This run uses the ASAP7 PDK with modified .lib files. The gates' delay, capacitance and power values were changed, so the results differ from those of the original ASAP7. The other PDK files (.lef, .gds, wire RC) are unchanged.

**config.mk**
```make
export PLATFORM = asap7
export DESIGN_NAME = lsu_wb_flat
export DESIGN_NICKNAME = d
export VERILOG_FILES = /design/src/rtl/lsu_pkg.sv /design/src/rtl/lsu_wb_if.sv /design/src/rtl/lsu_lane.sv /design/src/rtl/lsu_wb.sv /design/src/flat_wrapper.sv
export SDC_FILE = /design/constraint.sdc
export NUM_CORES = 1
export LEC_CHECK = 0
export BUFFER_PORTS_ARGS = -buffer_cell BUFx4_ASAP7_75t_R
export CORE_MARGIN = 3
export CORE_UTILIZATION = 55
export CORNER = TC
export CTS_BUF_LIST = BUFx16f_ASAP7_75t_R
export DETAILED_ROUTE_END_ITERATION = 12
export PLACE_DENSITY = 0.83
export SLEW_MARGIN = 25
export SYNTH_ARGS = -nofsm -noshare
export SYNTH_HDL_FRONTEND = slang
export SYNTH_HIERARCHICAL = 1
export SYNTH_MINIMUM_KEEP_SIZE = 0
export SYNTH_SLANG_ARGS = --single-unit
export TC_NLDM_LIB_FILES = /design/modified/asap7sc7p5t_AO_RVT_TT_nldm_211120.lib /design/modified/asap7sc7p5t_INVBUF_RVT_TT_nldm_220122.lib /design/modified/asap7sc7p5t_OA_RVT_TT_nldm_211120.lib /design/modified/asap7sc7p5t_SIMPLE_RVT_TT_nldm_211120.lib /design/modified/asap7sc7p5t_SEQ_RVT_TT_nldm_220123.lib
```
**constraint.sdc**
```tcl
# times in ps, capacitances in fF
create_clock -name clk -period 975 [get_ports clk]
set_input_delay 97.5 -clock clk [delete_from_list [all_inputs] [get_ports clk]]
set_output_delay 97.5 -clock clk [all_outputs]
set_load 3 [all_outputs]
```
**src/rtl/lsu_pkg.sv**
```systemverilog
// rtl/lsu_pkg.sv - shared funct3 codes and FSM state type for the load/store unit
package lsu_pkg;

  // load width/sign codes
  localparam logic [2:0] LB  = 3'd0;
  localparam logic [2:0] LH  = 3'd1;
  localparam logic [2:0] LW  = 3'd2;
  localparam logic [2:0] LBU = 3'd4;
  localparam logic [2:0] LHU = 3'd5;

  // store width codes
  localparam logic [2:0] SB  = 3'd0;
  localparam logic [2:0] SH  = 3'd1;
  localparam logic [2:0] SW  = 3'd2;

  typedef enum logic [2:0] {
    IDLE,
    REQ,
    WB,
    DONE,
    ERR
  } state_t;

endpackage

```
**src/rtl/lsu_wb_if.sv**
```systemverilog
// rtl/lsu_wb_if.sv - req/ack data-memory port between the LSU and memory
interface lsu_wb_if #(
  parameter int XLEN = 32
);
  logic            mem_req;
  logic            mem_we;
  logic [XLEN-1:0] mem_addr;
  logic [3:0]      mem_be;
  logic [XLEN-1:0] mem_wdata;
  logic            mem_ack;
  logic [XLEN-1:0] mem_rdata;

  modport master (
    output mem_req, mem_we, mem_addr, mem_be, mem_wdata,
    input  mem_ack, mem_rdata
  );

  modport slave (
    input  mem_req, mem_we, mem_addr, mem_be, mem_wdata,
    output mem_ack, mem_rdata
  );
endinterface

```
**src/rtl/lsu_lane.sv**
```systemverilog
// rtl/lsu_lane.sv - combinational byte-lane steering, load extract and access checks
module lsu_lane
  import lsu_pkg::*;
#(
  parameter int XLEN = 32
) (
  input  logic            is_load,
  input  logic [2:0]      funct3,
  input  logic [1:0]      off,
  input  logic [XLEN-1:0] store_data,
  input  logic [XLEN-1:0] mem_rdata,
  output logic [XLEN-1:0] load_data,
  output logic [3:0]      mem_be,
  output logic [XLEN-1:0] mem_wdata,
  output logic            misaligned,
  output logic            illegal
);

  logic [7:0]  byte_sel;
  logic [15:0] half_sel;

  assign byte_sel = mem_rdata[{off, 3'b000} +: 8];
  assign half_sel = mem_rdata[{off[1], 4'b0000} +: 16];

  // halfword needs an even address, word needs a 4-byte aligned one
  assign misaligned = ((funct3[1:0] == 2'b01) && off[0]) ||
                      ((funct3[1:0] == 2'b10) && (off != 2'b00));

  assign illegal = is_load ? ((funct3 == 3'd3) || (funct3[2:1] == 2'b11))
                           : (funct3 >= 3'd3);

  // loads extract from the returned word; stores replicate data across lanes
  always_comb begin
    load_data = '0;
    mem_be    = '0;
    mem_wdata = '0;
    if (is_load) begin
      case (funct3)
        LB:      load_data = {{(XLEN-8){byte_sel[7]}}, byte_sel};
        LBU:     load_data = {{(XLEN-8){1'b0}}, byte_sel};
        LH:      load_data = {{(XLEN-16){half_sel[15]}}, half_sel};
        LHU:     load_data = {{(XLEN-16){1'b0}}, half_sel};
        LW:      load_data = mem_rdata;
        default: load_data = '0;
      endcase
    end else begin
      case (funct3)
        SB: begin
          mem_wdata = {4{store_data[7:0]}};
          mem_be    = 4'b0001 << off;
        end
        SH: begin
          mem_wdata = {2{store_data[15:0]}};
          mem_be    = 4'b0011 << off;
        end
        SW: begin
          mem_wdata = store_data;
          mem_be    = 4'b1111;
        end
        default: begin
          mem_wdata = '0;
          mem_be    = '0;
        end
      endcase
    end
  end

endmodule

```
**src/rtl/lsu_wb.sv**
```systemverilog
// rtl/lsu_wb.sv - multi-cycle load/store unit driving the register-file write port
module lsu_wb
  import lsu_pkg::*;
#(
  parameter int XLEN    = 32,
  parameter int RADDR   = 5,
  parameter int TIMEOUT = 16
) (
  input  logic             clk,
  input  logic             rst_n,
  input  logic             valid,
  output logic             ready,
  input  logic             is_load,
  input  logic [2:0]       funct3,
  input  logic [XLEN-1:0]  addr,
  input  logic [XLEN-1:0]  store_data,
  input  logic [RADDR-1:0] rd,
  lsu_wb_if.master         bus,
  output logic [XLEN-1:0]  dataW,
  output logic [RADDR-1:0] rsW,
  output logic             RegWen,
  output logic             done,
  output logic             err
);

  // at least one bit so TIMEOUT=0 still elaborates
  localparam int CW = (TIMEOUT > 0) ? $clog2(TIMEOUT + 1) : 1;

  state_t           state;
  logic             is_load_q;
  logic [2:0]       funct3_q;
  logic [1:0]       off_q;
  logic [RADDR-1:0] rd_q;
  logic [CW-1:0]    cnt;
  logic [CW-1:0]    cnt_next;

  logic             lane_is_load;
  logic [2:0]       lane_funct3;
  logic [1:0]       lane_off;
  logic [XLEN-1:0]  lane_load;
  logic [3:0]       lane_be;
  logic [XLEN-1:0]  lane_wdata;
  logic             lane_misaligned;
  logic             lane_illegal;

  assign ready    = (state == IDLE);
  assign cnt_next = cnt + 1'b1;

  // while idle the lane checks the incoming op; afterwards it decodes the captured one
  assign lane_is_load = ready ? is_load    : is_load_q;
  assign lane_funct3  = ready ? funct3     : funct3_q;
  assign lane_off     = ready ? addr[1:0]  : off_q;

  lsu_lane #(.XLEN(XLEN)) u_lane (
    .is_load    (lane_is_load),
    .funct3     (lane_funct3),
    .off        (lane_off),
    .store_data (store_data),
    .mem_rdata  (bus.mem_rdata),
    .load_data  (lane_load),
    .mem_be     (lane_be),
    .mem_wdata  (lane_wdata),
    .misaligned (lane_misaligned),
    .illegal    (lane_illegal)
  );

  // FSM with all memory and write-back outputs registered
  always_ff @(posedge clk or negedge rst_n) begin
    if (!rst_n) begin
      state         <= IDLE;
      is_load_q     <= 1'b0;
      funct3_q      <= '0;
      off_q         <= '0;
      rd_q          <= '0;
      cnt           <= '0;
      bus.mem_req   <= 1'b0;
      bus.mem_we    <= 1'b0;
      bus.mem_addr  <= '0;
      bus.mem_be    <= '0;
      bus.mem_wdata <= '0;
      dataW         <= '0;
      rsW           <= '0;
      RegWen        <= 1'b0;
      done          <= 1'b0;
      err           <= 1'b0;
    end else begin
      RegWen <= 1'b0;
      done   <= 1'b0;
      err    <= 1'b0;
      case (state)
        IDLE: begin
          if (valid) begin
            is_load_q <= is_load;
            funct3_q  <= funct3;
            off_q     <= addr[1:0];
            rd_q      <= rd;
            if (lane_misaligned || lane_illegal) begin
              state <= ERR;
              err   <= 1'b1;
              done  <= 1'b1;
            end else begin
              state         <= REQ;
              cnt           <= '0;
              bus.mem_req   <= 1'b1;
              bus.mem_we    <= ~is_load;
              bus.mem_addr  <= {addr[XLEN-1:2], 2'b00};
              bus.mem_be    <= lane_be;
              bus.mem_wdata <= lane_wdata;
            end
          end
        end
        REQ: begin
          if (bus.mem_ack) begin
            bus.mem_req   <= 1'b0;
            bus.mem_we    <= 1'b0;
            bus.mem_be    <= '0;
            bus.mem_wdata <= '0;
            done          <= 1'b1;
            if (is_load_q) begin
              state  <= WB;
              RegWen <= (rd_q != '0);
              rsW    <= rd_q;
              dataW  <= lane_load;
            end else begin
              state <= DONE;
            end
          end else begin
            if (cnt != '1) cnt <= cnt_next;
            if ((TIMEOUT > 0) && (cnt_next == CW'(TIMEOUT))) begin
              state         <= ERR;
              bus.mem_req   <= 1'b0;
              bus.mem_we    <= 1'b0;
              bus.mem_be    <= '0;
              bus.mem_wdata <= '0;
              err           <= 1'b1;
              done          <= 1'b1;
            end
          end
        end
        WB, DONE, ERR: state <= IDLE;
        default:       state <= IDLE;
      endcase
    end
  end

endmodule

```
**src/flat_wrapper.sv**
```systemverilog
// flat-port wrapper written by rule: the top's interface ports become plain ports
module lsu_wb_flat import lsu_pkg::*;
#(
  parameter int XLEN    = 32,
  parameter int RADDR   = 5,
  parameter int TIMEOUT = 16
)
  (clk, rst_n, valid, ready, is_load, funct3, addr, store_data, rd, dataW, rsW, RegWen, done, err, bus_mem_req, bus_mem_we, bus_mem_addr, bus_mem_be, bus_mem_wdata, bus_mem_ack, bus_mem_rdata);
  lsu_wb_if #(.XLEN(XLEN)) bus_i ();
  input  logic clk;
  input  logic rst_n;
  input  logic valid;
  output logic ready;
  input  logic is_load;
  input  logic [2:0] funct3;
  input  logic [XLEN-1:0] addr;
  input  logic [XLEN-1:0] store_data;
  input  logic [RADDR-1:0] rd;
  output logic [XLEN-1:0] dataW;
  output logic [RADDR-1:0] rsW;
  output logic RegWen;
  output logic done;
  output logic err;
  output wire logic [$bits(bus_i.mem_req)-1:0] bus_mem_req;
  output wire logic [$bits(bus_i.mem_we)-1:0] bus_mem_we;
  output wire logic [$bits(bus_i.mem_addr)-1:0] bus_mem_addr;
  output wire logic [$bits(bus_i.mem_be)-1:0] bus_mem_be;
  output wire logic [$bits(bus_i.mem_wdata)-1:0] bus_mem_wdata;
  input wire logic [$bits(bus_i.mem_ack)-1:0] bus_mem_ack;
  input wire logic [$bits(bus_i.mem_rdata)-1:0] bus_mem_rdata;
  assign bus_mem_req = bus_i.mem_req;
  assign bus_mem_we = bus_i.mem_we;
  assign bus_mem_addr = bus_i.mem_addr;
  assign bus_mem_be = bus_i.mem_be;
  assign bus_mem_wdata = bus_i.mem_wdata;
  assign bus_i.mem_ack = bus_mem_ack;
  assign bus_i.mem_rdata = bus_mem_rdata;
  lsu_wb #(.XLEN(XLEN), .RADDR(RADDR), .TIMEOUT(TIMEOUT)) u_core (.clk(clk), .rst_n(rst_n), .valid(valid), .ready(ready), .is_load(is_load), .funct3(funct3), .addr(addr), .store_data(store_data), .rd(rd), .bus(bus_i), .dataW(dataW), .rsW(rsW), .RegWen(RegWen), .done(done), .err(err));
endmodule
```
**asap7_excerpts/config.mk**
```make
# Some lines of asap7/config.mk
# A value set with ?= is a default, which the design's own settings replace.
export DONT_USE_CELLS          = *x1p*_ASAP7* *xp*_ASAP7*
export DONT_USE_CELLS          += SDF* ICG*
export MIN_ROUTING_LAYER       ?= M2
export MIN_CLK_ROUTING_LAYER   ?= M4
export MAX_ROUTING_LAYER       ?= M7
```
**asap7_excerpts/tech.lef**
```lef
# Some lines of asap7/lef/asap7_tech_1x_201209.lef
LAYER M2
  TYPE ROUTING ;
  DIRECTION HORIZONTAL ;
  WIDTH 0.018 ;
  PITCH 0.045 0.036 ;
END M2
LAYER M3
  TYPE ROUTING ;
  DIRECTION VERTICAL ;
  PITCH 0.036 ;
  WIDTH 0.018 ;
END M3
LAYER M4
  TYPE ROUTING ;
  DIRECTION HORIZONTAL ;
  PITCH 0.048 ;
  WIDTH 0.024 ;
END M4
LAYER M5
  TYPE ROUTING ;
  DIRECTION VERTICAL ;
  PITCH 0.048 ;
  WIDTH 0.024 ;
END M5
LAYER M6
  TYPE ROUTING ;
  DIRECTION HORIZONTAL ;
  PITCH 0.064 ;
  WIDTH 0.032 ;
END M6
LAYER M7
  TYPE ROUTING ;
  DIRECTION VERTICAL ;
  PITCH 0.064 ;
  WIDTH 0.032 ;
  TYPE ROUTING ;
  DIRECTION VERTICAL ;
END M7
# Some lines of asap7/lef/asap7sc7p5t_28_R_1x_220121a.lef
SITE asap7sc7p5t
  CLASS CORE ;
  SIZE 0.054 BY 0.270 ;
END asap7sc7p5t
```
**asap7_excerpts/setRC.tcl**
```tcl
# Some lines of asap7/setRC.tcl
# Resistance in kohm and capacitance in fF, per um of wire. Final timing uses extracted values instead.
set_layer_rc -layer M2 -resistance 4.62311E-02 -capacitance 1.84542E-01
set_layer_rc -layer M3 -resistance 3.63251E-02 -capacitance 1.53955E-01
set_layer_rc -layer M4 -resistance 2.03083E-02 -capacitance 1.89434E-01
set_layer_rc -layer M5 -resistance 1.93005E-02 -capacitance 1.71593E-01
set_layer_rc -layer M6 -resistance 1.18619E-02 -capacitance 1.76146E-01
set_layer_rc -layer M7 -resistance 1.25311E-02 -capacitance 1.47030E-01
set_wire_rc -signal -resistance 3.23151E-02 -capacitance 1.73323E-01
set_wire_rc -clock -resistance 5.13971E-02 -capacitance 1.44549E-01
```
**asap7_excerpts/modified/cells.lib**
```liberty
/* modified .lib (not the original values) */
/* An excerpt, not the whole library; the values are the modified ones that the flow read. Cells:
   for some kinds of gate, the type with the most total area after synthesis of run 1. It also
   covers part of the worst setup path after layout of run 1. Some of that path's arcs have their
   delay table, with only the index points near the path's slews and loads. Where several tables fit
   an arc's edges, the slowest sets its delay; tables that set no delay on this path are left out.
   The other tables are samples, cut to their first index points. Units and nominal conditions, the
   same in each file, are given once. Everything else is left out. */
/* /design/modified/asap7sc7p5t_AO_RVT_TT_nldm_211120.lib (modified) */
library (asap7sc7p5t_AO_RVT_TT_nldm_211120) {
  delay_model : table_lookup;
  capacitive_load_unit (1,ff);
  leakage_power_unit : "1pW";
  time_unit : "1ps";
  voltage_unit : "1V";
  nom_voltage : 0.7;
  lu_table_template (delay_template_7x7_x1) {
    variable_1 : input_net_transition;
    variable_2 : total_output_net_capacitance;
  }
  cell (AO21x1_ASAP7_75t_R) {
    area : 0.08748;
    leakage_power () {
      value : 89.7864;
    }
    pin (Y) {
      direction : output;
      function : "(A1 * A2) + (B)";
    }
    pin (A1) {
      direction : input;
      capacitance : 0.45594;
      rise_capacitance : 0.45594;
      fall_capacitance : 0.448933;
    }
    pin (A2) {
      direction : input;
      capacitance : 0.467416;
      rise_capacitance : 0.467416;
      fall_capacitance : 0.46708;
    }
    pin (B) {
      direction : input;
      capacitance : 0.468004;
      rise_capacitance : 0.462898;
      fall_capacitance : 0.468004;
    }
  }
  cell (AO22x1_ASAP7_75t_R) {
    area : 0.13122;
    pin (Y) {
      direction : output;
      function : "(A1 * A2) + (B1 * B2)";
      timing () {
        related_pin : "B2";
        timing_sense : positive_unate;
        timing_type : combinational;
        when : "(!A1 * A2 * B1)";
        cell_rise (delay_template_7x7_x1) {
          index_1 ("80, 160");
          index_2 ("0.72, 1.44, 2.88, 5.76");
          values ( \
            "45.2997, 49.9156, 57.8203, 72.3238", \
            "56.6272, 61.5329, 69.6242, 84.1173" \
          );
        }
      }
    }
    pin (A1) {
      direction : input;
      capacitance : 0.306095;
      rise_capacitance : 0.306095;
      fall_capacitance : 0.305644;
    }
    pin (A2) {
      direction : input;
      capacitance : 0.335032;
      rise_capacitance : 0.331492;
      fall_capacitance : 0.335032;
    }
    pin (B1) {
      direction : input;
      capacitance : 0.325484;
      rise_capacitance : 0.325484;
      fall_capacitance : 0.321103;
    }
    pin (B2) {
      direction : input;
      capacitance : 0.347222;
      rise_capacitance : 0.347222;
      fall_capacitance : 0.347056;
    }
  }
}
/* /design/modified/asap7sc7p5t_INVBUF_RVT_TT_nldm_220122.lib (modified) */
library (asap7sc7p5t_INVBUF_RVT_TT_nldm_211120) {
  lu_table_template (delay_template_7x7_x1) {
    variable_1 : input_net_transition;
    variable_2 : total_output_net_capacitance;
  }
  cell (BUFx2_ASAP7_75t_R) {
    area : 0.0729;
    leakage_power () {
      value : 100.955;
    }
    pin (Y) {
      direction : output;
      function : "A";
    }
    pin (A) {
      direction : input;
      capacitance : 0.464823;
      rise_capacitance : 0.464823;
      fall_capacitance : 0.46478;
    }
  }
  cell (BUFx6f_ASAP7_75t_R) {
    area : 0.1458;
    pin (Y) {
      direction : output;
      function : "A";
      timing () {
        related_pin : "A";
        timing_sense : positive_unate;
        timing_type : combinational;
        cell_rise (delay_template_7x7_x1) {
          index_1 ("20, 40");
          index_2 ("2.88, 5.76, 11.52");
          values ( \
            "28.0102, 31.4277, 37.4498", \
            "35.0886, 38.6108, 44.699" \
          );
        }
      }
    }
    pin (A) {
      direction : input;
      capacitance : 1.0465;
      rise_capacitance : 1.04547;
      fall_capacitance : 1.0465;
    }
  }
  cell (INVx1_ASAP7_75t_R) {
    area : 0.04374;
    leakage_power () {
      value : 34.788;
    }
    pin (Y) {
      direction : output;
      function : "!A";
      timing () {
        related_pin : "A";
        timing_sense : negative_unate;
        timing_type : combinational;
        cell_rise (delay_template_7x7_x1) {
          index_1 ("80, 160");
          index_2 ("1.44, 2.88, 5.76");
          values ( \
            "32.9043, 45.3266, 63.5539", \
            "44.8165, 62.0814, 87.4818" \
          );
        }
      }
    }
    pin (A) {
      direction : input;
      capacitance : 0.570334;
      rise_capacitance : 0.570334;
      fall_capacitance : 0.570075;
    }
  }
}
/* /design/modified/asap7sc7p5t_OA_RVT_TT_nldm_211120.lib (modified) */
library (asap7sc7p5t_OA_RVT_TT_nldm_211120) {
  lu_table_template (delay_template_7x7_x1) {
    variable_1 : input_net_transition;
    variable_2 : total_output_net_capacitance;
  }
  power_lut_template (power_template_7x7_x1) {
    variable_1 : input_transition_time;
    variable_2 : total_output_net_capacitance;
  }
  cell (OA21x2_ASAP7_75t_R) {
    area : 0.10206;
    leakage_power () {
      value : 90.6892;
    }
    pin (Y) {
      direction : output;
      function : "(A1 * B) + (A2 * B)";
      timing () {
        related_pin : "A1";
        timing_sense : positive_unate;
        timing_type : combinational;
        cell_rise (delay_template_7x7_x1) {
          index_1 ("5, 10");
          index_2 ("1.44, 2.88, 5.76");
          values ( \
            "22.5073, 26.4426, 33.2728", \
            "24.1302, 28.0628, 34.8846" \
          );
        }
      }
      internal_power () {
        related_pin : "B";
        when : "(!A1 * A2)";
        rise_power (power_template_7x7_x1) {
          index_1 ("5, 10, 20");
          index_2 ("1.44, 2.88");
          values ( \
            "0.120142, 0.125948", \
            "0.117581, 0.123212", \
            "0.114687, 0.117293" \
          );
        }
      }
    }
    pin (A1) {
      direction : input;
      capacitance : 0.599059;
      rise_capacitance : 0.590917;
      fall_capacitance : 0.599059;
    }
    pin (A2) {
      direction : input;
      capacitance : 0.631682;
      rise_capacitance : 0.630638;
      fall_capacitance : 0.631682;
    }
    pin (B) {
      direction : input;
      capacitance : 0.618466;
      rise_capacitance : 0.618466;
      fall_capacitance : 0.61032;
    }
  }
}
/* /design/modified/asap7sc7p5t_SIMPLE_RVT_TT_nldm_211120.lib (modified) */
library (asap7sc7p5t_SIMPLE_RVT_TT_nldm_211120) {
  lu_table_template (delay_template_7x7_x1) {
    variable_1 : input_net_transition;
    variable_2 : total_output_net_capacitance;
  }
  power_lut_template (power_template_7x7_x1) {
    variable_1 : input_transition_time;
    variable_2 : total_output_net_capacitance;
  }
  cell (AND2x2_ASAP7_75t_R) {
    area : 0.08748;
    leakage_power () {
      value : 95.863;
    }
    pin (Y) {
      direction : output;
      function : "(A * B)";
    }
    pin (A) {
      direction : input;
      capacitance : 0.43016;
      rise_capacitance : 0.43016;
      fall_capacitance : 0.418392;
    }
    pin (B) {
      direction : input;
      capacitance : 0.468427;
      rise_capacitance : 0.468162;
      fall_capacitance : 0.468427;
    }
  }
  cell (AND3x1_ASAP7_75t_R) {
    area : 0.08748;
    pin (Y) {
      direction : output;
      function : "(A * B * C)";
      timing () {
        related_pin : "B";
        timing_sense : positive_unate;
        timing_type : combinational;
        cell_rise (delay_template_7x7_x1) {
          index_1 ("20, 40, 80");
          index_2 ("5.76, 11.52");
          values ( \
            "74.4401, 109.665", \
            "80.8934, 116.132", \
            "90.3869, 125.983" \
          );
        }
      }
    }
    pin (A) {
      direction : input;
      capacitance : 0.524882;
      rise_capacitance : 0.524301;
      fall_capacitance : 0.524882;
    }
    pin (B) {
      direction : input;
      capacitance : 0.492183;
      rise_capacitance : 0.492183;
      fall_capacitance : 0.48158;
    }
    pin (C) {
      direction : input;
      capacitance : 0.491538;
      rise_capacitance : 0.491538;
      fall_capacitance : 0.479957;
    }
  }
  cell (NAND2x1_ASAP7_75t_R) {
    area : 0.08748;
    leakage_power () {
      value : 61.1278;
    }
    pin (Y) {
      direction : output;
      function : "(!A) + (!B)";
      timing () {
        related_pin : "A";
        timing_sense : negative_unate;
        timing_type : combinational;
        cell_rise (delay_template_7x7_x1) {
          index_1 ("5, 10");
          index_2 ("0.72, 1.44");
          values ( \
            "16.9147, 21.7463", \
            "19.7108, 24.701" \
          );
        }
      }
      internal_power () {
        related_pin : "B";
        rise_power (power_template_7x7_x1) {
          index_1 ("5, 10");
          index_2 ("0.72, 1.44, 2.88");
          values ( \
            "0.191956, 0.199592, 0.205776", \
            "0.184404, 0.190387, 0.197307" \
          );
        }
      }
    }
    pin (A) {
      direction : input;
      capacitance : 0.960478;
      rise_capacitance : 0.960478;
      fall_capacitance : 0.925352;
    }
    pin (B) {
      direction : input;
      capacitance : 0.960621;
      rise_capacitance : 0.959178;
      fall_capacitance : 0.960621;
    }
  }
  cell (NOR2x1_ASAP7_75t_R) {
    area : 0.08748;
    leakage_power () {
      value : 64.8296;
    }
    pin (Y) {
      direction : output;
      function : "(!A * !B)";
      timing () {
        related_pin : "A";
        timing_sense : negative_unate;
        timing_type : combinational;
        cell_fall (delay_template_7x7_x1) {
          index_1 ("20, 40");
          index_2 ("1.44, 2.88, 5.76");
          values ( \
            "27.9256, 36.2052, 52.1281", \
            "37.3828, 47.7105, 64.2338" \
          );
        }
      }
    }
    pin (A) {
      direction : input;
      capacitance : 0.951292;
      rise_capacitance : 0.915556;
      fall_capacitance : 0.951292;
    }
    pin (B) {
      direction : input;
      capacitance : 0.966321;
      rise_capacitance : 0.966321;
      fall_capacitance : 0.963974;
    }
  }
  cell (OR3x1_ASAP7_75t_R) {
    area : 0.08748;
    pin (Y) {
      direction : output;
      function : "(A) + (B) + (C)";
      timing () {
        related_pin : "C";
        timing_sense : positive_unate;
        timing_type : combinational;
        cell_rise (delay_template_7x7_x1) {
          index_1 ("20, 40, 80");
          index_2 ("1.44, 2.88, 5.76, 11.52");
          values ( \
            "25.3698, 32.0654, 45.1707, 71.1367", \
            "30.5372, 37.2821, 50.4157, 76.4072", \
            "37.4638, 44.086, 57.4322, 83.4001" \
          );
        }
      }
    }
    pin (A) {
      direction : input;
      capacitance : 0.455462;
      rise_capacitance : 0.455462;
      fall_capacitance : 0.453847;
    }
    pin (B) {
      direction : input;
      capacitance : 0.425858;
      rise_capacitance : 0.417142;
      fall_capacitance : 0.425858;
    }
    pin (C) {
      direction : input;
      capacitance : 0.426078;
      rise_capacitance : 0.416549;
      fall_capacitance : 0.426078;
    }
  }
  cell (OR4x1_ASAP7_75t_R) {
    area : 0.10206;
    leakage_power () {
      value : 63.9554;
    }
    pin (Y) {
      direction : output;
      function : "(A) + (B) + (C) + (D)";
    }
    pin (A) {
      direction : input;
      capacitance : 0.459055;
      rise_capacitance : 0.459055;
      fall_capacitance : 0.456223;
    }
    pin (B) {
      direction : input;
      capacitance : 0.424928;
      rise_capacitance : 0.416627;
      fall_capacitance : 0.424928;
    }
    pin (C) {
      direction : input;
      capacitance : 0.421788;
      rise_capacitance : 0.413512;
      fall_capacitance : 0.421788;
    }
    pin (D) {
      direction : input;
      capacitance : 0.436769;
      rise_capacitance : 0.42719;
      fall_capacitance : 0.436769;
    }
  }
  cell (TIEHIx1_ASAP7_75t_R) {
    area : 0.04374;
    leakage_power () {
      value : 0.561173;
    }
    pin (H) {
      direction : output;
      function : "1";
    }
  }
}
/* /design/modified/asap7sc7p5t_SEQ_RVT_TT_nldm_220123.lib (modified) */
library (asap7sc7p5t_SEQ_RVT_TT_nldm_220123) {
  lu_table_template (delay_template_7x7) {
    variable_1 : input_net_transition;
    variable_2 : total_output_net_capacitance;
  }
  power_lut_template (passive_power_template_7x1) {
    variable_1 : input_transition_time;
  }
  cell (DFFASRHQNx1_ASAP7_75t_R) {
    area : 0.37908;
    leakage_power () {
      value : 262.585;
    }
    pin (QN) {
      direction : output;
      function : "IQN";
      timing () {
        related_pin : "CLK";
        timing_sense : non_unate;
        timing_type : rising_edge;
        cell_rise (delay_template_7x7) {
          index_1 ("10, 20");
          index_2 ("2.88, 5.76, 11.52");
          values ( \
            "90.086, 109.132, 141.908", \
            "94.6268, 113.666, 146.47" \
          );
        }
      }
    }
    pin (CLK) {
      direction : input;
      capacitance : 0.416609;
      rise_capacitance : 0.416609;
      fall_capacitance : 0.414986;
      internal_power () {
        when : "(!D * !RESETN * !SETN * !QN)";
        rise_power (passive_power_template_7x1) {
          index_1 ("5, 10, 20");
          values ( \
            "0.18424, 0.182235, 0.178867" \
          );
        }
      }
    }
    pin (D) {
      direction : input;
      capacitance : 0.505511;
      rise_capacitance : 0.505511;
      fall_capacitance : 0.50288;
    }
    pin (RESETN) {
      direction : input;
      capacitance : 0.665811;
      rise_capacitance : 0.665811;
      fall_capacitance : 0.663592;
    }
    pin (SETN) {
      direction : input;
      capacitance : 0.971505;
      rise_capacitance : 0.969516;
      fall_capacitance : 0.971505;
    }
    ff (IQN,IQNN) {
      clear : "!SETN";
      clocked_on : "CLK";
      next_state : "!D";
      preset : "!RESETN";
    }
  }
}
```
(results with the modified .lib)
# Use of the excerpt's cells after synthesis of run 1
# synth_cell_usage
cell	n	total_area_um2
DFFASRHQNx1	127	48.143
OA21x2	81	8.267
NAND2x1	82	7.173
AO21x1	80	6.998
INVx1	125	5.468
NOR2x1	54	4.724
BUFx2	56	4.082
AND2x2	27	2.362
AND3x1	22	1.925
BUFx6f	10	1.458
AO22x1	4	0.525
OR4x1	4	0.408
OR3x1	4	0.350
TIEHIx1	1	0.044
other types (19)	139	15.848
all cells	816	107.775

# Worst setup path after layout of run 1, arc by arc
# Loads are pin plus wire capacitance. Wire resistance can move a delay away from a plain table lookup.
# layout_path_start
path_type	register -> register
launch_clk_at_ps	82.9
# layout_path_arcs
cell	pins	edge_in_out	wire_delay_in_ps	input_slew_ps	fanout	output_load_fF	cell_delay_ps	t_out_ps
DFFASRHQNx1	CLK->QN	rise->rise	0.0	15.1	5	3.88	99.0	181.9
AND3x1	B->Y	rise->rise	0.3	66.0	14	10.51	116.0	298.1
NOR2x1	B->Y	rise->fall	0.7	155.6	1	0.52	41.6	340.4
AO21x1	B->Y	fall->fall	0.0	47.6	1	0.58	36.0	376.4
BUFx3	A->Y	fall->fall	0.0	14.4	36	23.22	61.5	438.0
INVx1	A->Y	fall->rise	4.3	88.1	4	2.25	41.3	483.6
AND2x2	A->Y	rise->rise	0.1	48.9	10	11.04	73.5	557.2
AO22x1	B2->Y	rise->rise	1.8	89.2	2	1.59	52.1	611.0
NOR2x1	A->Y	rise->fall	0.1	26.3	3	2.45	37.0	648.1
AOI21x1	A2->Y	fall->rise	0.6	42.7	5	3.50	37.5	686.2
OR3x1	C->Y	rise->rise	0.4	51.1	4	3.01	39.6	726.1
BUFx6f	A->Y	rise->rise	0.4	35.7	17	9.83	40.5	767.0
BUFx6f	A->Y	rise->rise	2.6	30.0	19	9.86	38.3	807.9
AO32x1	B1->Y	rise->rise	2.4	29.8	1	0.77	37.2	847.4
# layout_capture
arrival_time_ps	847.5
required_time_ps	1029.5
slack_ps	182.0

(results with the modified .lib)
==> out/qor.yml, run 1 <==
drt:
  drc: 0
  wl_m2_um: 897
  routed-via-count: 8214
  final_antenna_net_count: 0
  m4_length_um: 453
  finalWirelength_um: 2910
  dr.pass1.iters: 4
  routed-wl-m3_um: 1280
  drt_iter0_drc: 250
  via_per_inst: 6.82
  post_drt_wl_per_cell_um: 2.41
critical_path:
  path_cells: "AND3x1 > NOR2x1 > AO21x1 > BUFx3 > INVx1 > AND2x2 > AO22x1 > NOR2x1 > AOI21x1 > OR3x1 > BUFx6f > BUFx6f > AO32x1"
  path_buf_inv: 4
  cp_slowest_cell: "AND3x1"
  cp_max_fo: 36
  worstPathRequired_ps: 1030
  cp_slowest_stage_delay_ps: 116
  crit_arrival_ps: 848
  crit_family: "simple AND/OR/NAND/NOR gates"
  endpoint_kind: "register"
  cp-start-kind: "register"
  critPathKind: "register to register"
timing:
  rsz0062_at_grt: "false"
  tns_ps: 0
  finalCritPeriodShare_pct: 81.3
  finalCriticalPeriod_ps: 793
  finalMaxSlewViolations: 0
  worst_pin_slew_ps: 214
  finalSetupViolCount: 0
  relSlewSlack_pct: 33.1
  fin_skew_ps: 7.41
  setup_slack_ps: 182
  hold_violations: 0
  clock.fmax_mhz: 1260
synth:
  synthesis.area_um2: 108
  syn_inst: 816
  ys_ff_latch: 127
  ys_types: 33
  synth_top_area_cell: "DFFASRHQNx1"
  yosysSeqAreaShare_pct: 44.7
  synth_top_area_share_pct: 44.7
  yosysWarnings: 34
  synth.avg_cell_area_um2: 0.132
  synth.area.top_cells: "DFFASRHQNx1, OA21x2, NAND2x1"
die:
  ios: 220
  die_y_um: 20.0
  row_count: 50
  chipWidth_um: 20.0
  core_um2: 188
  fp.dieArea_um2: 400
  start_util_pct: 57.3
layout:
  diodes: 0
  area_growth_syn_to_layout_pct: 28.6
  final_util_pct: 73.7
  nNetsFinal: 1200
  final_cell_mix: "BUFx4, DFFASRHQNx1, TIEHIx1"
  drive_gt1_share_pct: 35.0
  final_common_cell: "BUFx4"
pwr:
  pwr_density_cell_nw_per_um2: 7170
  seqPwrFrac_pct: 21.9
  pwr-share-clk_pct: 17.1
  pwr-share-comb_pct: 61.0
  p_switching_mw: 0.457
  intPower_mw: 0.538
  p_leak_nw: 77.4
  p_sw_share_pct: 45.9
  vdd_drop_max_uv: 2230
placement:
  port_buffers: 217
  gp_congestion: 0.563
  dpl.hpwl_um: 2210
  place_ws_ps: 160
clocking:
  root_buffer: "BUFx16f"
  clock_latency_ps: 84
  cts_buffer_depth: 2
  cts_resized: 0
  cts_made_buffers: 17
  cts_tree: "done"
  cts.clk_slew.worst_paths_ps: 16
  ctsHoldBuffers: 0
  post-cts-setup-buffers: 0
  htree_levels: 4
  cts.sinks: 127
global_routing:
  track_usage_pct: 8.48
  first_global_vias: 7537
  grt_max_degree: 79
  grt_pass1_wl_um: 4290
  gr-total-overflow: 0
flow_run:
  drv_cap: 0
status:
  status: "finished, final reports clean"
min_path:
  hold_class: "input port to async pin"
[synthesized netlist by cell type, drive strengths merged]
cell and n:
AND3 22, AOI22 2, AND2 29, DFFASRHQN 127, AO221 1, OA21 81, OR4 7, AO32 53
OAI21 2, NOR2 55, BUF 100, INV 126, AO211 2, OR3 4, AND5 1, AOI21 26
AND4 2, OR2 3, TIEHI 1, NAND2 82, OA211 4, AO21 80, AO22 5, TIELO 1
[final timing paths]
path / start / cells past startpoint / to / slack (ps)
max: u_core/state[0] / 13 / u_core/bus.mem_be[1] / 182
min: rst_n / 1 / u_core/bus.mem_addr[13] / 30
max reg2reg: u_core/state[0] / 13 / u_core/bus.mem_be[1] / 182
min reg2reg: u_core/cnt[2] / 1 / u_core/cnt[2] / 81
max in group asynchronous: rst_n / 2 / u_core/dataW[7] / 751
min in group clk: addr[25] / 2 / u_core/bus.mem_addr[25] / 51
[logic make-up (layout without fill, tap and decap cells)]
| logic type | after synthesis | in the layout | share of synthesized area, % |
|---|---|---|---|
| buffers and inverters | 226 | 387 | 13.4 |
| flip-flops | 127 | 127 | 44.7 |
| other | 2 | 129 | 0.0812 |
| AND/OR/NAND/NOR | 205 | 205 | 17.0 |
| AO/OA/AOI/OAI | 256 | 256 | 24.8 |
[routing by layer]
| metal | up-vias | GRT usage [%] |
|---|---|---|
| M4 | 153 | 6.12 |
| M6 | 0 | 0 |
| M5 | 2 | 5.20 |
| M2 | 4372 | 15.7 |
| M7 | - | 0 |
| M3 | 611 | 15.1 |
| M1 | 3076 | - |
[cell type report]
| type | count | area (µm²) |
|---|---|---|
| repair buffers | 229 | 23.5 |
| tie cells | 129 | 5.64 |
| fillers | 991 | 49.4 |
| inverters | 126 | 5.53 |
| multi-input cells | 461 | 45.1 |
| flip-flops and latches | 127 | 48.1 |
| well taps | 100 | 2.92 |
| clock inverters | 13 | 1.75 |
| clock buffers | 19 | 6.09 |
[stage by stage]
step                total power, mW  cells  hold slack, ps  instance area (µm²)
CTS                           0.995   1202            33.1                  138
global route                   1.04   1204            26.6                  139
global placement              0.817   1170            78.0                  131
finish                        0.994   1204            29.9                  139
detailed placement            0.823   1170            79.3                  131
floorplan                     0.724    943            68.9                  113
[flip-flops by register name, summed over array words and instances, names as in the netlist, 2 cells and up]
| register | flops |
|---|---|
| u_core/bus.mem_wdata | 32 |
| u_core/off_q | 2 |
| u_core/rsW | 5 |
| u_core/bus.mem_addr | 30 |
| u_core/dataW | 32 |
| u_core/bus.mem_be | 4 |
| u_core/cnt | 5 |
| u_core/funct3_q | 3 |
| u_core/rd_q | 5 |
| u_core/state | 3 |
[power groups by stage]
stage                     registers, mW  logic [mW]  clock network (mW)
after floorplan                   0.214       0.509                   0
after global placement            0.218       0.598                   0
after detailed placement          0.220       0.603                   0
after CTS                         0.218       0.607               0.170
after global routing              0.222       0.638               0.176
final                             0.218       0.607               0.170
No activity file was read; power rests on OpenSTA's default activity.
==> inputs of run 2 (changes only) <==
--- a/config.mk
+++ b/config.mk
@@ -5,6 +5,7 @@
 export SDC_FILE = /design/constraint.sdc
 export NUM_CORES = 1
 export LEC_CHECK = 0
+export ABC_AREA = 1
 export BUFFER_PORTS_ARGS = -buffer_cell BUFx4_ASAP7_75t_R
 export CORE_MARGIN = 3
 export CORE_UTILIZATION = 55
==> constraint.sdc (replaced) <==
# times in ps, capacitances in fF
create_clock -name clk -period 780 [get_ports clk]
set_input_delay 78 -clock clk [delete_from_list [all_inputs] [get_ports clk]]
set_output_delay 78 -clock clk [all_outputs]
set_load 3 [all_outputs]
(results with the modified .lib)
==> run 2 against run 1 <==
Total power is 29% higher; global-route usage is 0.18 points higher; first-iteration DRC count is 0.80% lower; worst setup slack worse by 130 ps; utilization down 0.77 points; clock power is 23% higher; synthesized cell count is 3.4% higher; largest power group unchanged; fmax up 9.5%; non-clock buffer count is 2 higher; sequential share of layout area fell by 1.8 points; register-to-register slack got worse by 130 ps.
==> out/qor.yml, run 2 <==
clocking:
  cts.sinks: 127  # unchanged
  cts_tree: "done"
  post-cts-setup-buffers: 0  # unchanged
  clock_latency_ps: 81  # -2 ps
  cts.clk_slew.worst_paths_ps: 16  # about the same
  htree_levels: 4  # unchanged
  cts_made_buffers: 17  # unchanged
  cts_buffer_depth: 2  # unchanged
  ctsHoldBuffers: 0  # unchanged
  root_buffer: "BUFx16f"
  cts_resized: 0  # unchanged
critical_path:
  path_cells: "NAND3x2 > NAND2x1 > OA21x2 > NOR2x1 > INVx1 > NAND2x1 > AOI21x1 > NOR2x1 > INVx1 > OR3x2 > INVx3 > BUFx6f > NAND2x1 > OAI21x1"
  endpoint_kind: "register"
  crit_start: "u_core/state[0]"
  r2r-end: "u_core/bus.mem_wdata[13]"
  cp_max_fo: 22  # -39%
  worstPathRequired_ps: 832  # -198 ps
  cp_slowest_cell: "DFFASRHQNx1"
  regToRegSetupSlack_ps: 56  # -126 ps
  critPathKind: "register to register"
  reg2reg_depth: 14  # +1
  crit_end: "u_core/bus.mem_wdata[13]"
  crit_arrival_ps: 776  # -72 ps
  cp_slowest_stage_delay_ps: 124  # +8 ps
  cpMostUsedCell: "NAND2x1"
  r2r_start: "u_core/state[0]"
  cp-start-kind: "register"
placement:
  place_area_um2: 138  # +6.0%
  place_ws_ps: 65.4  # -95.1 ps
  gp_congestion: 0.568  # +0.78%
  placed_cells: 1247  # +6.6%
  dpl.hpwl_um: 2330  # +5.7%
  port_buffers: 217  # unchanged
timing:
  hold_violations: 0  # unchanged
  finalMaxSlewViolations: 0  # unchanged
  finalCriticalPeriod_ps: 724  # -69.1 ps
  setup_slack_ps: 56.1  # -126 ps
  whs_ps: 10.6  # -19.2 ps
  clock.fmax_mhz: 1380  # +9.5%
  tns_ps: 0  # unchanged
  finalSetupViolCount: 0  # unchanged
  fin_skew_ps: 5.84  # -1.57 ps
  worst_pin_slew_ps: 232  # +18.0 ps
  finalCritPeriodShare_pct: 92.8  # +11 points
  relSlewSlack_pct: 27.4  # -5.6 points
  rsz0062_at_grt: "false"
synth:
  ys_async_sr_fraction_pct: 100  # unchanged
  synthesis.area_um2: 113  # +4.8%
  synth.avg_cell_area_um2: 0.134  # +1.3%
  synth_top_area_share_pct: 42.6  # -2.1 points
  ys_types: 32  # -3.0%
  yosysWarnings: 34  # unchanged
  ys.flop_type: "DFFASRHQNx1"
  synth.area.top_cells: "DFFASRHQNx1, NAND2x1, AOI21x1"
  yosysSeqAreaShare_pct: 42.6  # -2.1 points
  yosys-top-cells-count: "INVx1, DFFASRHQNx1, NAND2x1"
  syn_inst: 844  # +3.4%
  synth_top_area_cell: "DFFASRHQNx1"
  ys_ff_latch: 127  # unchanged
  yosysMostFrequentCell: "INVx1"
drt:
  via_per_inst: 6.82  # about the same
  drc: 0  # unchanged
  m4_length_um: 416  # -8.2%
  dr.pass1.iters: 4  # unchanged
  final_antenna_net_count: 0  # unchanged
  wl_m2_um: 974  # +8.6%
  post_drt_wl_per_cell_um: 2.37  # -1.9%
  finalWirelength_um: 3030  # +4.2%
  routed-wl-m3_um: 1310  # +2.5%
  routed-via-count: 8717  # +6.1%
  drt_iter0_drc: 248  # -0.80%
global_routing:
  grtUsagem2_pct: 17.5  # +1.8 points
  top_usage_layer: "M2"
  grt_max_degree: 96  # +22%
  m3_usage_pct: 15.2  # +0.046 points
  track_usage_pct: 8.66  # +0.18 points
  first_global_vias: 7812  # +3.6%
  gr-total-overflow: 0  # unchanged
  use_m4_pct: 4.81  # -1.3 points
  grt_pass1_wl_um: 4510  # +5.1%
die:
  ios: 220  # unchanged
  start_util_pct: 56.4  # -0.86 points
  row_count: 52  # +4.0%
  core_um2: 200  # +6.4%
  chipWidth_um: 20.3  # +1.7%
  fp.dieArea_um2: 413  # +3.4%
  die_y_um: 20.3  # +1.7%
layout:
  area_growth_syn_to_layout_pct: 29.2
  drive_gt1_share_pct: 32.1  # -2.9 points
  final_cells: 1279  # +6.2%
  final_util_pct: 72.9  # -0.77 points
  final_cell_mix: "BUFx4, INVx1, DFFASRHQNx1, TIEHIx1, NAND2x1"
  reg_top3: "u_core/bus.mem_wdata x32, u_core/dataW x32, u_core/bus.mem_addr x30"
  diodes: 0  # unchanged
  nNetsFinal: 1271  # +5.9%
  design_area_um2: 146  # +5.3%
  final_common_cell: "BUFx4"
  n_fill_cell: 1080  # +9.0%
pwr:
  vdd_drop_max_uv: 3490  # +57%
  p_total_mw: 1.28  # +29%
  p_leak_nw: 83.4  # +7.7%
  pwr_density_cell_nw_per_um2: 8760  # +22%
flow_run:
  drv_cap: 0  # unchanged
status:
  status: "finished, final reports clean"
min_path:
  hold_class: "input port to async pin"
run 2: cell types whose count changed after synthesis, sizes merged, moves of 5 or more:
cell / previous run / this run
OA21: 81 / 76
AO21: 80 / 66
AND2: 29 / 22
AO32: 53 / 0
NAND2: 82 / 98
OAI21: 2 / 63
AOI22: 2 / 13
INV: 126 / 145
AOI21: 26 / 71
NOR2: 55 / 23
BUF: 100 / 59
OR4: 7 / 2
OR3: 4 / 47
run 2: cell families after synthesis:
group / share of synthesized area, %
AOI/OAI and AO/OA: 28.5
other: 0.0774
DFF: 42.6
buffers and inverters: 11.8
and+or+nand+nor: 17.0
run 2: metal layers:
metal  vias up  part of all wire [%]
M1        3234                     -
M3         618                    43
M2        4688                    32
M6           2                     0
M7           -                     0
M4         173                    14
M5           2                    11
run 2: worst max-delay path: cells and delay by family, from the launching register on:
family / cells / cell delay [ps]
AOI/OAI and AO/OA: 3 / 79
buffers and inverters: 4 / 154
DFF: 1 / 124
and+or+nand+nor: 7 / 326
run 2: worst min path at each step:
stage                                         from                        to  slack, ps  cells past startpoint
after floorplan                              rst_n             u_core/RegWen         49                      0
after global placement    u_core/bus.mem_wdata[17]  u_core/bus.mem_wdata[17]         75                      1
after detailed placement         u_core/bus.mem_we         u_core/bus.mem_we         75                      1
after CTS                                    rst_n   u_core/bus.mem_addr[13]          9                      1
after global routing                         rst_n   u_core/bus.mem_addr[18]          6                      1
final                                        rst_n   u_core/bus.mem_addr[13]         11                      1
run 2: cell type report:
type / count / area (µm²) / share of cell area (%)
Timing Repair Buffer: 231 / 23.7 / 16.2
Tie cell: 129 / 5.64 / 3.86
Multi-Input combinational cell: 511 / 51.4 / 35.2
Sequential cell: 127 / 48.1 / 33.0
Clock inverter: 14 / 1.88 / 1.29
Tap cell: 104 / 3.03 / 2.08
Clock buffer: 18 / 5.77 / 3.95
Inverter: 145 / 6.52 / 4.46
run 2: power breakdown:
part           switching, mW  internal [mW]  total, mW
sequential            0.0525          0.221      0.273
clock                 0.0932          0.115      0.209
combinational          0.491          0.306      0.797
total                  0.637          0.642       1.28
